===== src/rtl/csr_access_arbiter_if.sv =====
// Bundle of the core/debug request ports and the shared CSR bus.
// slave is the arbiter's view; master is the requester/bus-model view.
interface csr_access_arbiter_if;
   logic        coreRequest;
   logic [1:0]  coreOp;
   logic [11:0] coreAddress;
   logic [31:0] coreWriteData;
   logic        coreAck;
   logic [31:0] coreReadData;
   logic        coreError;

   logic        debugRequest;
   logic [1:0]  debugOp;
   logic [11:0] debugAddress;
   logic [31:0] debugWriteData;
   logic        debugAck;
   logic [31:0] debugReadData;
   logic        debugError;

   logic        csrReadEnable;
   logic        csrWriteEnable;
   logic [11:0] csrAddress;
   logic [31:0] csrWriteData;
   logic [31:0] csrReadData;
   logic        busy;

   modport slave (
      input  coreRequest, coreOp, coreAddress, coreWriteData,
      output coreAck, coreReadData, coreError,
      input  debugRequest, debugOp, debugAddress, debugWriteData,
      output debugAck, debugReadData, debugError,
      output csrReadEnable, csrWriteEnable, csrAddress, csrWriteData,
      input  csrReadData,
      output busy
   );

   modport master (
      output coreRequest, coreOp, coreAddress, coreWriteData,
      input  coreAck, coreReadData, coreError,
      output debugRequest, debugOp, debugAddress, debugWriteData,
      input  debugAck, debugReadData, debugError,
      input  csrReadEnable, csrWriteEnable, csrAddress, csrWriteData,
      output csrReadData,
      input  busy
   );
endinterface


===== src/rtl/csr_access_arbiter.sv =====
// Round-robin core/debug arbiter doing read -> modify -> optional write on the CSR bus.
// Ack 3 cycles after grant (4 with a write); requests are held until Ack, sampled only in IDLE.
module csr_access_arbiter (
   input  logic clk,
   input  logic rst,
   csr_access_arbiter_if.slave csr_if
);
   typedef enum logic [2:0] {IDLE, READ, WAIT, WRITE, RESP} state_t;

   localparam logic       PORT_CORE  = 1'b0;
   localparam logic       PORT_DEBUG = 1'b1;
   localparam logic [1:0] OP_RW      = 2'b01;
   localparam logic [1:0] OP_RS      = 2'b10;
   localparam logic [1:0] OP_RC      = 2'b11;

   state_t      r_state;
   state_t      w_next_state;
   logic        r_grant;
   logic        r_last_grant;
   logic [1:0]  r_op;
   logic [11:0] r_addr;
   logic [31:0] r_operand;
   logic [31:0] r_old_value;
   logic [31:0] r_new_value;
   logic        r_illegal;

   logic        w_tie;
   logic        w_grant_vld;
   logic        w_grant_sel;
   logic [31:0] w_new_value;
   logic        w_write_needed;
   logic        w_illegal;

   always_comb begin
      w_tie          = csr_if.coreRequest & csr_if.debugRequest;
      w_grant_vld    = csr_if.coreRequest | csr_if.debugRequest;
      w_grant_sel    = w_tie ? ~r_last_grant : csr_if.debugRequest;
      // csrReadData is only meaningful here while in WAIT
      case (r_op)
         OP_RW:   w_new_value = r_operand;
         OP_RS:   w_new_value = csr_if.csrReadData | r_operand;
         OP_RC:   w_new_value = csr_if.csrReadData & ~r_operand;
         default: w_new_value = csr_if.csrReadData;
      endcase
      w_write_needed = (r_op == OP_RW) || (((r_op == OP_RS) || (r_op == OP_RC)) && (r_operand != 32'd0));
      w_illegal      = w_write_needed && (r_addr[11:10] == 2'b11);

      w_next_state = r_state;
      case (r_state)
         IDLE:    if (w_grant_vld) w_next_state = READ;
         READ:    w_next_state = WAIT;
         WAIT:    w_next_state = (w_write_needed && !w_illegal) ? WRITE : RESP;
         WRITE:   w_next_state = RESP;
         RESP:    w_next_state = IDLE;
         default: w_next_state = IDLE;
      endcase
   end

   always_ff @(posedge clk or posedge rst) begin
      if (rst) begin
         r_state      <= IDLE;
         r_grant      <= PORT_CORE;
         r_last_grant <= PORT_DEBUG;
         r_op         <= 2'b00;
         r_addr       <= 12'd0;
         r_operand    <= 32'd0;
         r_old_value  <= 32'd0;
         r_new_value  <= 32'd0;
         r_illegal    <= 1'b0;
      end else begin
         r_state <= w_next_state;
         if ((r_state == IDLE) && w_grant_vld) begin
            r_grant   <= w_grant_sel;
            r_op      <= w_grant_sel ? csr_if.debugOp        : csr_if.coreOp;
            r_addr    <= w_grant_sel ? csr_if.debugAddress   : csr_if.coreAddress;
            r_operand <= w_grant_sel ? csr_if.debugWriteData : csr_if.coreWriteData;
            // Round-robin pointer only moves when a tie is actually resolved
            if (w_tie) r_last_grant <= w_grant_sel;
         end
         if (r_state == WAIT) begin
            r_old_value <= csr_if.csrReadData;
            r_new_value <= w_new_value;
            r_illegal   <= w_illegal;
         end
      end
   end

   // Decoded from r_state so an async reset drops every strobe at once
   always_comb begin
      csr_if.csrReadEnable  = (r_state == READ);
      csr_if.csrWriteEnable = (r_state == WRITE);
      csr_if.csrAddress     = ((r_state == READ) || (r_state == WRITE)) ? r_addr : 12'd0;
      csr_if.csrWriteData   = (r_state == WRITE) ? r_new_value : 32'd0;
      csr_if.busy           = (r_state != IDLE);
      csr_if.coreAck        = (r_state == RESP) && (r_grant == PORT_CORE);
      csr_if.debugAck       = (r_state == RESP) && (r_grant == PORT_DEBUG);
      csr_if.coreReadData   = csr_if.coreAck  ? r_old_value : 32'd0;
      csr_if.coreError      = csr_if.coreAck  ? r_illegal   : 1'b0;
      csr_if.debugReadData  = csr_if.debugAck ? r_old_value : 32'd0;
      csr_if.debugError     = csr_if.debugAck ? r_illegal   : 1'b0;
   end
endmodule


===== src/flat_wrapper.sv =====
// flat-port wrapper written by rule: the top's interface ports become plain ports
module csr_access_arbiter_flat 
  (clk, rst, csr_if_coreRequest, csr_if_coreOp, csr_if_coreAddress, csr_if_coreWriteData, csr_if_coreAck, csr_if_coreReadData, csr_if_coreError, csr_if_debugRequest, csr_if_debugOp, csr_if_debugAddress, csr_if_debugWriteData, csr_if_debugAck, csr_if_debugReadData, csr_if_debugError, csr_if_csrReadEnable, csr_if_csrWriteEnable, csr_if_csrAddress, csr_if_csrWriteData, csr_if_csrReadData, csr_if_busy);
  csr_access_arbiter_if csr_if_i ();
  input  logic clk;
  input  logic rst;
  input wire logic [$bits(csr_if_i.coreRequest)-1:0] csr_if_coreRequest;
  input wire logic [$bits(csr_if_i.coreOp)-1:0] csr_if_coreOp;
  input wire logic [$bits(csr_if_i.coreAddress)-1:0] csr_if_coreAddress;
  input wire logic [$bits(csr_if_i.coreWriteData)-1:0] csr_if_coreWriteData;
  output wire logic [$bits(csr_if_i.coreAck)-1:0] csr_if_coreAck;
  output wire logic [$bits(csr_if_i.coreReadData)-1:0] csr_if_coreReadData;
  output wire logic [$bits(csr_if_i.coreError)-1:0] csr_if_coreError;
  input wire logic [$bits(csr_if_i.debugRequest)-1:0] csr_if_debugRequest;
  input wire logic [$bits(csr_if_i.debugOp)-1:0] csr_if_debugOp;
  input wire logic [$bits(csr_if_i.debugAddress)-1:0] csr_if_debugAddress;
  input wire logic [$bits(csr_if_i.debugWriteData)-1:0] csr_if_debugWriteData;
  output wire logic [$bits(csr_if_i.debugAck)-1:0] csr_if_debugAck;
  output wire logic [$bits(csr_if_i.debugReadData)-1:0] csr_if_debugReadData;
  output wire logic [$bits(csr_if_i.debugError)-1:0] csr_if_debugError;
  output wire logic [$bits(csr_if_i.csrReadEnable)-1:0] csr_if_csrReadEnable;
  output wire logic [$bits(csr_if_i.csrWriteEnable)-1:0] csr_if_csrWriteEnable;
  output wire logic [$bits(csr_if_i.csrAddress)-1:0] csr_if_csrAddress;
  output wire logic [$bits(csr_if_i.csrWriteData)-1:0] csr_if_csrWriteData;
  input wire logic [$bits(csr_if_i.csrReadData)-1:0] csr_if_csrReadData;
  output wire logic [$bits(csr_if_i.busy)-1:0] csr_if_busy;
  assign csr_if_i.coreRequest = csr_if_coreRequest;
  assign csr_if_i.coreOp = csr_if_coreOp;
  assign csr_if_i.coreAddress = csr_if_coreAddress;
  assign csr_if_i.coreWriteData = csr_if_coreWriteData;
  assign csr_if_coreAck = csr_if_i.coreAck;
  assign csr_if_coreReadData = csr_if_i.coreReadData;
  assign csr_if_coreError = csr_if_i.coreError;
  assign csr_if_i.debugRequest = csr_if_debugRequest;
  assign csr_if_i.debugOp = csr_if_debugOp;
  assign csr_if_i.debugAddress = csr_if_debugAddress;
  assign csr_if_i.debugWriteData = csr_if_debugWriteData;
  assign csr_if_debugAck = csr_if_i.debugAck;
  assign csr_if_debugReadData = csr_if_i.debugReadData;
  assign csr_if_debugError = csr_if_i.debugError;
  assign csr_if_csrReadEnable = csr_if_i.csrReadEnable;
  assign csr_if_csrWriteEnable = csr_if_i.csrWriteEnable;
  assign csr_if_csrAddress = csr_if_i.csrAddress;
  assign csr_if_csrWriteData = csr_if_i.csrWriteData;
  assign csr_if_i.csrReadData = csr_if_csrReadData;
  assign csr_if_busy = csr_if_i.busy;
  csr_access_arbiter u_core (.clk(clk), .rst(rst), .csr_if(csr_if_i));
endmodule

===== config.mk =====
export PLATFORM = ihp-sg13g2
export DESIGN_NAME = csr_access_arbiter_flat
export DESIGN_NICKNAME = d
export VERILOG_FILES = /design/src/rtl/csr_access_arbiter_if.sv /design/src/rtl/csr_access_arbiter.sv /design/src/flat_wrapper.sv
export SDC_FILE = /design/constraint.sdc
export NUM_CORES = 1
export LEC_CHECK = 0
export BUFFER_PORTS_ARGS = -buffer_cell sg13g2_buf_2
export CORE_AREA = 22 22 182 185
export DETAILED_ROUTE_END_ITERATION = 10
export DIE_AREA = 0 0 204 207
export PLACE_DENSITY = 0.81
export RECOVER_POWER = 100
export SLEW_MARGIN = 20
export SYNTH_ARGS = -nofsm -noshare
export SYNTH_HDL_FRONTEND = slang
export SYNTH_SLANG_ARGS = --single-unit
export TNS_END_PERCENT = 100

===== constraint.sdc =====
create_clock -name clk -period 2.8 [get_ports clk]
set_input_delay 0.42 -clock clk [delete_from_list [all_inputs] [get_ports clk]]
set_output_delay 0.42 -clock clk [all_outputs]
set_load 0.02 [all_outputs]

# == Word-level counts from Yosys, hierarchy flattened ==
# Cells that the tools add are included.
# totals
reg_bits,116
inputBits,128
out_inout_bits,115
wordCells,53
# classes
eq_ne,9
mux,14
n_bitwise,7
reduce_logical,14
# ops
cell,count
$mux 32,4
$pmux 32 s3,1
$and 32x32->32,1
$not 32->32,1
$or 32x32->32,1
$reduce_bool 32->1,1
$mux 12,2
$pmux 3 s4,1
$eq 2x2->1 const B,3
$eq 3x2->1 const B,2
$logic_and 1x1->1,6
$mux 3,2
$eq 3x1->1 const B,1
$eq 3x3->1 const B,1
$logic_not 3->1,1
$logic_or 1x1->1,3
$mux 1,3
$reduce_bool 3->1,1
$eq 2x1->1 const B,1
$mux 2,1
$ne 2x1->1 const B,1
$not 1->1,2
$reduce_and 2->1,1
$and 1x1->1,1
other kinds (2),2

# == Depth between registers and ports, before layout ==
# Gate-level depths: netlist (run 1).
# depth
ltp_word,9
mapped_depth,8
ltp_nobuf,4

# == Least setup slack after synthesis (run 1) ==
# OpenSTA, ideal clock, no wires.
# synth_timing
path_type,flip-flop to output port
startpoint,reg u_core.r_state[0]
endpoint,out csr_if_csrWriteData[22]
arrival_ns,0.816
required_time_ns,2.380
slack_ns,1.564
path_stages_with_launch,7
path_buffers,3
cell_sequence,dfrbpq_1 buf_8 nor2b_2 and2_1 buf_2 buf_8 and2_1
# synth_between
elab_chain_len,2
# synth_lines
element,line_no,source
start: declaration,csr_access_arbiter.sv:16,state_t r_state;
start signal: assignment,csr_access_arbiter.sv:71,r_state <= w_next_state;
$eq 3x2->1,--,
via csr_if_csrWriteEnable,flat_wrapper.sv:22,output wire logic [$bits(csr_if_i.csrWriteEnable)-1:0] csr_if_csrWriteEnable;
$mux 32,csr_access_arbiter.sv:93,csr_if.csrWriteData = (r_state == WRITE) ? r_new_value : 32'd0;
end: declaration,flat_wrapper.sv:24,output wire logic [$bits(csr_if_i.csrWriteData)-1:0] csr_if_csrWriteData;
# The timed path passes the listed nets, and every way through them passes these cells.

# == Worst setup path in the final report (run 1) ==
# layout_timing
startpoint,reg u_core.r_state[0]
endpoint,out csr_if_csrWriteData[10]
# layout_between
elab_chain_len,2
# layout_lines
element,line_no
$eq 3x2->1,csr_access_arbiter.sv:93
$mux 32,csr_access_arbiter.sv:93
# No other way between the ends.

==> parameters.txt, run 1 <==
Parameter                              Value

STA
  Worst Setup Slack, final    0.558 ns
  Max-slew violation count    0
  Final critical delay including setup and external delays    2.24 ns
  Part of the cycle the worst path needs    80.1%
  Number of max-fanout violations in the final report    1
  Max Clock Freq    0.446 GHz
  Skew final    0.0115 ns
  Worst Max-Slew Pin Slew    0.409 ns
  Setup repair after global routing missed its margin    false
  Worst-case headroom to the max-slew limit    83.7%
  Number of hold violations in the final report    0
  Setup TNS after final layout    0 ns
  Number of endpoints failing setup at the final stage    0
  Worst Hold Margin    0.249 ns

Die
  Area inside the core boundary    0.0254 mm^2
  Initial standard-cell utilization of the core    46.6%
  Y dimension of the die    207 um
  Number of tapcells    0
  Die outline area    0.0422 mm^2
  Die width    204 um
  Total I/O pin count    243
  Std cell rows    42

Global route
  Wire length of the first global-routing pass    42100 um
  Remaining global-route overflow    0
  Vias in the first global route    5588
  Maximum number of pins on one net before global-route repair    17
  Global Route Usage Sum    9.03%
  Initial antenna violation count    0

Detailed routing
  Number of design-rule violations left by the first detailed-router iteration    202
  Number of detailed-routing iterations run before antenna repair    4
  Wire length the detailed router placed on Metal2    14200 um
  Ratio of routed vias to standard cells    5.62
  Metal4 WL post-DR    210 um
  Drt drc    0
  Post-Route WL    28600 um
  Detailed-routed wire length on Metal3    14200 um
  Antenna-violating nets left    0
  Via total after detailed routing    5054
  Routed length per instance    31.8 um

Power and ir drop
  Total leakage power    757 nW
  Sequential group share of total power    44.6%
  Clock Power Share    27.0%
  Cell Pwr Density    579 mW/mm^2
  Reported net switching power    2.26 mW
  Maximum vdd ir drop    0.00478 V
  Net Sw Frac    25.9%
  Combinational share of power    28.4%
  Cell Int Power    6.47 mW

Critical path
  Sequence of cells on the critical path    nor2b_1, and2_1, buf_1, buf_1, and2_1, buf_1
  Max incr delay on CP    0.31 ns
  Crit start category    flip-flop
  Register-to-register setup slack    1.02 ns
  Start point of the critical path    u_core.r_state[0]
  CP Capture Point    csr_if_csrWriteData[10]
  Startpoint of the worst-slack reg-to-reg timing path    u_core.r_state[2]
  Cell with the most instances on the worst path    buf_1
  CP Max Fanout    8
  Capture instance of the worst register-to-register path    u_core.r_new_value[21]
  Slowest-stage cell, CP    nor2b_1
  Kind of critical path    reg -> out
  Number of cells on the worst reg-to-reg path    6
  Arrival time of data at the critical path endpoint    1.82 ns
  Worst path required time    2.38 ns
  Kind of end point of the critical path    output pin

Final layout
  Number of nets in the layout    1017
  Antenna diodes    0
  P&R area growth vs syn    27.4%
  Post-route design area    0.0151 mm^2
  Proportion of layout cells with a drive suffix above 1    19.9%

Place
  Pre-CTS setup slack    0.993 ns
  Buffers added on ports    242
  Post-detailed-placement cell area    0.0137 mm^2
  Sum of net half-perimeters after detailed placement    23200 um
  Routability congestion estimate    0.613

CTS
  Root buffer cell    buf_8
  Hold Buf Count CTS    0
  Skew-Pair Late Insertion Delay    0.37 ns
  Post-CTS Setup Repair Bufs    0
  Number of resized instances in the post-cts repair step    0
  CTS H-tree lvls    5
  Number of buffers inserted during clock tree synthesis    49
  Buffer depth of the longest clock path    3
  TritonCTS clock tree    built
  Reg clk slew, reported paths    0.02 ns
  CTS Sinks    116

Min path
  Worst Hold Class    in -> reg
  Worst Hold Depth    2

Synthesis
  Number of nets produced by synthesis    696
  FF+latch count, synth    116
  Mean post-synth cell area    20.8 um^2
  Mapped Cells    568
  Post-synthesis sequential area ratio    48.1%
  Syn. warnings    1
  Count of distinct cell types in the synthesized netlist    24
  Netlist area before placement    0.0118 mm^2

Run status
  Violated checks    max-fanout violations
  Run status    finished, violations left

Flow run
  Max Cap Violations    0
## synthesized netlist by cell type
cell type / instances / area (um^2)
a21oi_1: 65 / 590
dfrbpq_1: 116 / 5680
nand2_1: 4 / 29.0
nand2b_1: 2 / 18.1
inv_1: 5 / 27.2
xnor2_1: 33 / 479
nor2_2: 1 / 10.9
nor4_1: 8 / 87.1
buf_16: 3 / 136
nand4_1: 2 / 21.8
buf_8: 19 / 448
or3_1: 1 / 12.7
nor2b_2: 1 / 12.7
or2_1: 1 / 9.07
and2_1: 111 / 1010
buf_4: 10 / 145
and3_1: 1 / 12.7
buf_2: 9 / 81.6
nor3_2: 2 / 32.7
nor2_1: 3 / 21.8
buf_1: 4 / 29.0
o21ai_1: 8 / 72.6
mux2_1: 156 / 2830
nand3_1: 3 / 27.2
## worst min-delay path by stage
stage                                      start                endpoint
after global routing      csr_if_csrReadData[17]  u_core.r_old_value[17]
after CTS                 csr_if_csrReadData[28]  u_core.r_old_value[28]
after floorplan              u_core.r_last_grant     u_core.r_last_grant
after detailed placement     u_core.r_last_grant     u_core.r_last_grant
after global placement       u_core.r_last_grant     u_core.r_last_grant
final                     csr_if_csrReadData[13]  u_core.r_old_value[13]
## per-layer routing
metal / part of all wire (%) / global-route usage (%) / up-vias
Metal1: - / - / 2706
Metal2: 50 / 20.7 / 2309
Metal3: 50 / 15.8 / 39
Metal4: 0.73 / 0.0640 / 0
Metal5: 0 / 0 / -
## power groups by stage
| stage | clock network (mW) | registers (mW) | logic (mW) |
|---|---|---|---|
| 2_1_floorplan | 0 | 3.73 | 2.24 |
| 3_3_place_gp | 0 | 3.89 | 2.49 |
| 3_5_place_dp | 0 | 3.91 | 2.54 |
| 4_1_cts | 2.38 | 3.90 | 2.56 |
| 5_1_grt | 2.47 | 3.98 | 2.71 |
| 6_report | 2.36 | 3.89 | 2.48 |
## logic make-up after synthesis
family / share of synthesized area, %
xor+xnor: 4.05
flops: 48.1
buf+inv: 7.33
simple gates: 11.0
mux: 23.9
compound gates: 5.60
## layout by cell type (no fill, tap or decap), types with 4 or more instances in the layout
master and n:
buf_2 129, xnor2_1 33, inv_1 17, a21oi_1 65
and2_1 111, buf_8 33, nor4_1 8, buf_16 16
mux2_1 156, nand2_1 4, buf_1 186, dfrbpq_1 116
o21ai_1 8, nor2_1 4
## per-stage QoR
step	cells	utilization (%)	power, mW
finish	899	59.3	8.73
global route	899	59.3	9.16
CTS	899	60.2	8.84
detailed placement	838	54.0	6.45
global placement	838	54.0	6.38
floorplan	568	-	5.97
## worst max-delay path, delay by kind of cell, from the launching register on
| family | cells | cell delay, ns |
|---|---|---|
| DFF | 1 | 0.23 |
| buffers and inverters | 3 | 0.52 |
| and+or+nand+nor | 3 | 0.71 |
## flip-flops by register name, summed over array words and instances, names as in the netlist
signal,cells
u_core.r_operand,32
u_core.r_illegal,1
u_core.r_op,2
u_core.r_grant,1
u_core.r_last_grant,1
u_core.r_old_value,32
u_core.r_new_value,32
u_core.r_addr,12
u_core.r_state,3
## area by class of cell
cell class	instances	area, um^2
clock inverters	12	65.3
inverters	5	27.2
repair buffers	315	2520
fillers	1353	10300
flip-flops and latches	116	5680
multi-input cells	402	5260
clock buffers	49	1500
No activity file was read; power rests on OpenSTA's default activity.
==> inputs of run 2 (changes only) <==
--- a/config.mk
+++ b/config.mk
@@ -5,10 +5,11 @@
 export SDC_FILE = /design/constraint.sdc
 export NUM_CORES = 1
 export LEC_CHECK = 0
+export ABC_AREA = 1
 export BUFFER_PORTS_ARGS = -buffer_cell sg13g2_buf_2
-export CORE_AREA = 22 22 182 185
+export CORE_AREA = 22 22 181 184
 export DETAILED_ROUTE_END_ITERATION = 10
-export DIE_AREA = 0 0 204 207
+export DIE_AREA = 0 0 203 206
 export PLACE_DENSITY = 0.81
 export RECOVER_POWER = 100
 export SLEW_MARGIN = 20
==> constraint.sdc (replaced) <==
create_clock -name clk -period 2 [get_ports clk]
set_input_delay 0.3 -clock clk [delete_from_list [all_inputs] [get_ports clk]]
set_output_delay 0.3 -clock clk [all_outputs]
set_load 0.02 [all_outputs]
==> run 2 against run 1 <==
  * The run still ends with max-fanout violations unresolved
  * Synthesized cell count rose by 45%
  * Global-route usage rose by 0.58 points
  * Worst setup slack got worse by 0.40 ns
==> parameters.txt, run 2 <==
Parameter                              Value

Die
  Die outline area    0.0418 mm^2 (was 0.0422 mm^2)
  Number of tapcells    0 (unchanged)
  Total I/O pin count    243 (unchanged)
  Die width    203 um (was 204 um)
  Initial standard-cell utilization of the core    46.3% (was 46.6%)
  Y dimension of the die    206 um (was 207 um)
  Area inside the core boundary    0.0252 mm^2 (was 0.0254 mm^2)
  Std cell rows    42 (unchanged)

STA
  Skew final    0.00544 ns (was 0.0115 ns)
  Worst Setup Slack, final    0.156 ns (was 0.558 ns)
  Worst Max-Slew Pin Slew    0.405 ns (was 0.409 ns)
  Number of hold violations in the final report    0 (unchanged)
  Number of endpoints failing setup at the final stage    0 (unchanged)
  Setup repair after global routing missed its margin    false (unchanged)
  Worst Hold Margin    0.117 ns (was 0.249 ns)
  Final critical delay including setup and external delays    1.84 ns
  Part of the cycle the worst path needs    92.2%
  Number of max-fanout violations in the final report    1 (unchanged)
  Setup TNS after final layout    0 ns (unchanged)
  Worst-case headroom to the max-slew limit    83.8% (was 83.7%)
  Max Clock Freq    0.542 GHz
  Max-slew violation count    0 (unchanged)

Flow run
  Max Cap Violations    0 (unchanged)

Final layout
  Antenna diodes    0 (unchanged)
  Commonest non-fill, non-tap cells in the layout    buf_1, nor2_1, buf_2, inv_1, dfrbpq_1 (was buf_1, mux2_1, buf_2, dfrbpq_1, and2_1)
  Largest registers    u_core.r_new_value: 32 flops, u_core.r_old_value: 32 flops, u_core.r_operand: 32 flops (unchanged)
  Number of nets in the layout    1290 (was 1017)
  P&R area growth vs syn    30.6% (was 27.4%)
  Proportion of layout cells with a drive suffix above 1    19.5% (was 19.9%)
  Count of placed standard cells in the final layout, fillers left out    1172 (was 899)
  Most frequent standard cell in the layout excluding fill and tap cells    buf_1 (unchanged)

Power and ir drop
  Maximum vdd ir drop    0.00961 V (was 0.00478 V)
  Overall power consumption    12.1 mW (was 8.73 mW)
  Total leakage power    714 nW (was 757 nW)
  Cell Pwr Density    793 mW/mm^2 (was 579 mW/mm^2)

Critical path
  Kind of critical path    reg -> out (unchanged)
  Crit start category    flip-flop (unchanged)
  Arrival time of data at the critical path endpoint    1.54 ns (was 1.82 ns)
  Kind of end point of the critical path    output pin (unchanged)
  Worst path required time    1.70 ns (was 2.38 ns)
  CP Max Fanout    8 (unchanged)

CTS
  Buffer depth of the longest clock path    3 (unchanged)
  Reg clk slew, reported paths    0.02 ns (about the same)
  Skew-Pair Late Insertion Delay    0.36 ns (was 0.37 ns)
  Number of buffers inserted during clock tree synthesis    49 (unchanged)
  Root buffer cell    buf_8 (unchanged)
  TritonCTS clock tree    built (unchanged)
  CTS H-tree lvls    5 (unchanged)
  CTS Sinks    116 (unchanged)
  Hold Buf Count CTS    0 (unchanged)

Synthesis
  Xor/xnor cell area share of the yosys netlist    0.249% (was 4.05%)
  Count of distinct cell types in the synthesized netlist    20 (was 24)
  Most used standard cells in the synthesized netlist    nor2_1, inv_1, dfrbpq_1 (was mux2_1, dfrbpq_1, and2_1)
  Most common cell in the synthesized netlist    nor2_1 (was mux2_1)
  Mapped Cells    824 (was 568)
  FF+latch count, synth    116 (unchanged)
  Portion of netlist area occupied by mux cells    0% (was 23.9%)
  Primary flip-flop cell chosen by synthesis mapping    dfrbpq_1 (unchanged)
  Post-synthesis sequential area ratio    48.7% (was 48.1%)
  Complex-gate fraction of the synthesized area    13.6% (was 5.60%)
  Netlist area before placement    0.0117 mm^2 (was 0.0118 mm^2)
  Area share of the largest cell type after synthesis    48.7% (was 48.1%)
  Simple-gate area share of the yosys netlist    26.2% (was 11.0%)
  Mean post-synth cell area    14.2 um^2 (was 20.8 um^2)
  Cell types with the largest area share after synthesis    dfrbpq_1, nor2_1, a22oi_1 (was dfrbpq_1, mux2_1, and2_1)
  Yosys top cell by area    dfrbpq_1 (unchanged)
  Number of nets produced by synthesis    952 (was 696)
  Syn. warnings    1 (unchanged)
  Combinational family with the most area after synthesis    simple AND/OR/NAND/NOR gates (was multiplexers)

Detailed routing
  Detailed-routed wire length on Metal3    13900 um (was 14200 um)
  Ratio of routed vias to standard cells    5.47 (was 5.62)
  Post-Route WL    30500 um (was 28600 um)
  Routed length per instance    26.0 um (was 31.8 um)
  Number of detailed-routing iterations run before antenna repair    5 (was 4)
  Metal4 WL post-DR    727 um (was 210 um)
  Number of design-rule violations left by the first detailed-router iteration    431 (was 202)
  Drt drc    0 (unchanged)
  Antenna-violating nets left    0 (unchanged)
  Wire length the detailed router placed on Metal2    15800 um (was 14200 um)
  Via total after detailed routing    6406 (was 5054)

Run status
  Run status    finished, violations left (unchanged)
  Violated checks    max-fanout violations (unchanged)

Place
  Pre-CTS setup slack    0.504 ns (was 0.993 ns)
  Sum of net half-perimeters after detailed placement    24600 um (was 23200 um)
  Buffers added on ports    242 (unchanged)
  Placed instance count    1111 (was 838)
  Routability congestion estimate    0.596 (was 0.613)

Global route
  Maximum number of pins on one net before global-route repair    17 (unchanged)
  Initial antenna violation count    0 (unchanged)
  Global Route Usage Sum    9.61% (was 9.03%)
  Wire length of the first global-routing pass    45800 um (was 42100 um)
  Remaining global-route overflow    0 (unchanged)
  Vias in the first global route    6477 (was 5588)

Min path
  Worst Hold Class    in -> reg (unchanged)
==> run 2: changes by cell type after synthesis, moves of 13 or more <==
cell	delta
xnor2_1	-31
nand3_1	+32
nand2_1	+46
buf_1	+14
and2_1	-111
inv_1	+114
nand2b_1	+45
a21oi_1	+13
nor2_2	+60
mux2_1	-156
nor2_1	+162
a22oi_1	+78
==> run 2: final timing paths <==
kind | from | to | slack [ns] | cells past startpoint
min in group asynchronous | rst | u_core.r_operand[5] | 0.51 | 3
worst max register to register | u_core.r_op[1] | u_core.r_new_value[16] | 0.52 | 6
max in group asynchronous | rst | u_core.r_addr[5] | 0.93 | 5
worst min-delay path | csr_if_debugWriteData[13] | u_core.r_operand[13] | 0.12 | 3
worst min register to register | u_core.r_last_grant | u_core.r_last_grant | 0.29 | 1
worst max-delay path | u_core.r_state[2] | csr_if_coreReadData[27] | 0.16 | 7
==> run 2: repair_timing <==
item	CTS	global route
endpoints found under the setup margin	0	15
resized for setup	0	1
setup buffers	0	0
==> run 2: final cells by class <==
cell class	count	area (um^2)
clock inverter	12	65.3
fill	1433	9970
multi-input combinational	529	4580
clock buffer	49	1500
timing repair buffer	344	2750
inverter	122	668
sequential	116	5680
==> run 2: cells by family (layout without fill, tap and decap cells) <==
kind of cell,after synthesis,after routing
and+or+nand+nor,367,367
buffers and inverters,179,527
AOI/OAI and AO/OA,160,160
DFF,116,116
xor gates and xnor gates,2,2
==> run 2: through the flow <==
stage                     cell area, um^2  util [%]
after detailed placement            14000      55.4
after floorplan                     11700         -
after CTS                           15600      61.7
after global routing                15300      60.5
after global placement              14000      55.4
final                               15300      60.5
==> run 2: critical path, stage by stage, from the launching register on <==
cell and delay [ns]:
dfrbpq_1 0.20, inv_1 0.04, nor4_1 0.18, inv_1 0.23, buf_1 0.16, buf_1 0.15
nor2_1 0.07, buf_1 0.14
==> run 2: where the power goes <==
group	switching, mW	internal, mW
sequential	0.266	4.71
clock	0.951	2.38
combinational	2.52	1.27
==> run 2: layer usage <==
| layer | vias up | part of all wire, % | GRT usage, % |
|---|---|---|---|
| Metal1 | 3413 | - | - |
| Metal4 | 2 | 2.4 | 0.0107 |
| Metal2 | 2861 | 52 | 23.8 |
| Metal5 | - | 0.079 | 0 |
| Metal3 | 130 | 46 | 15.6 |
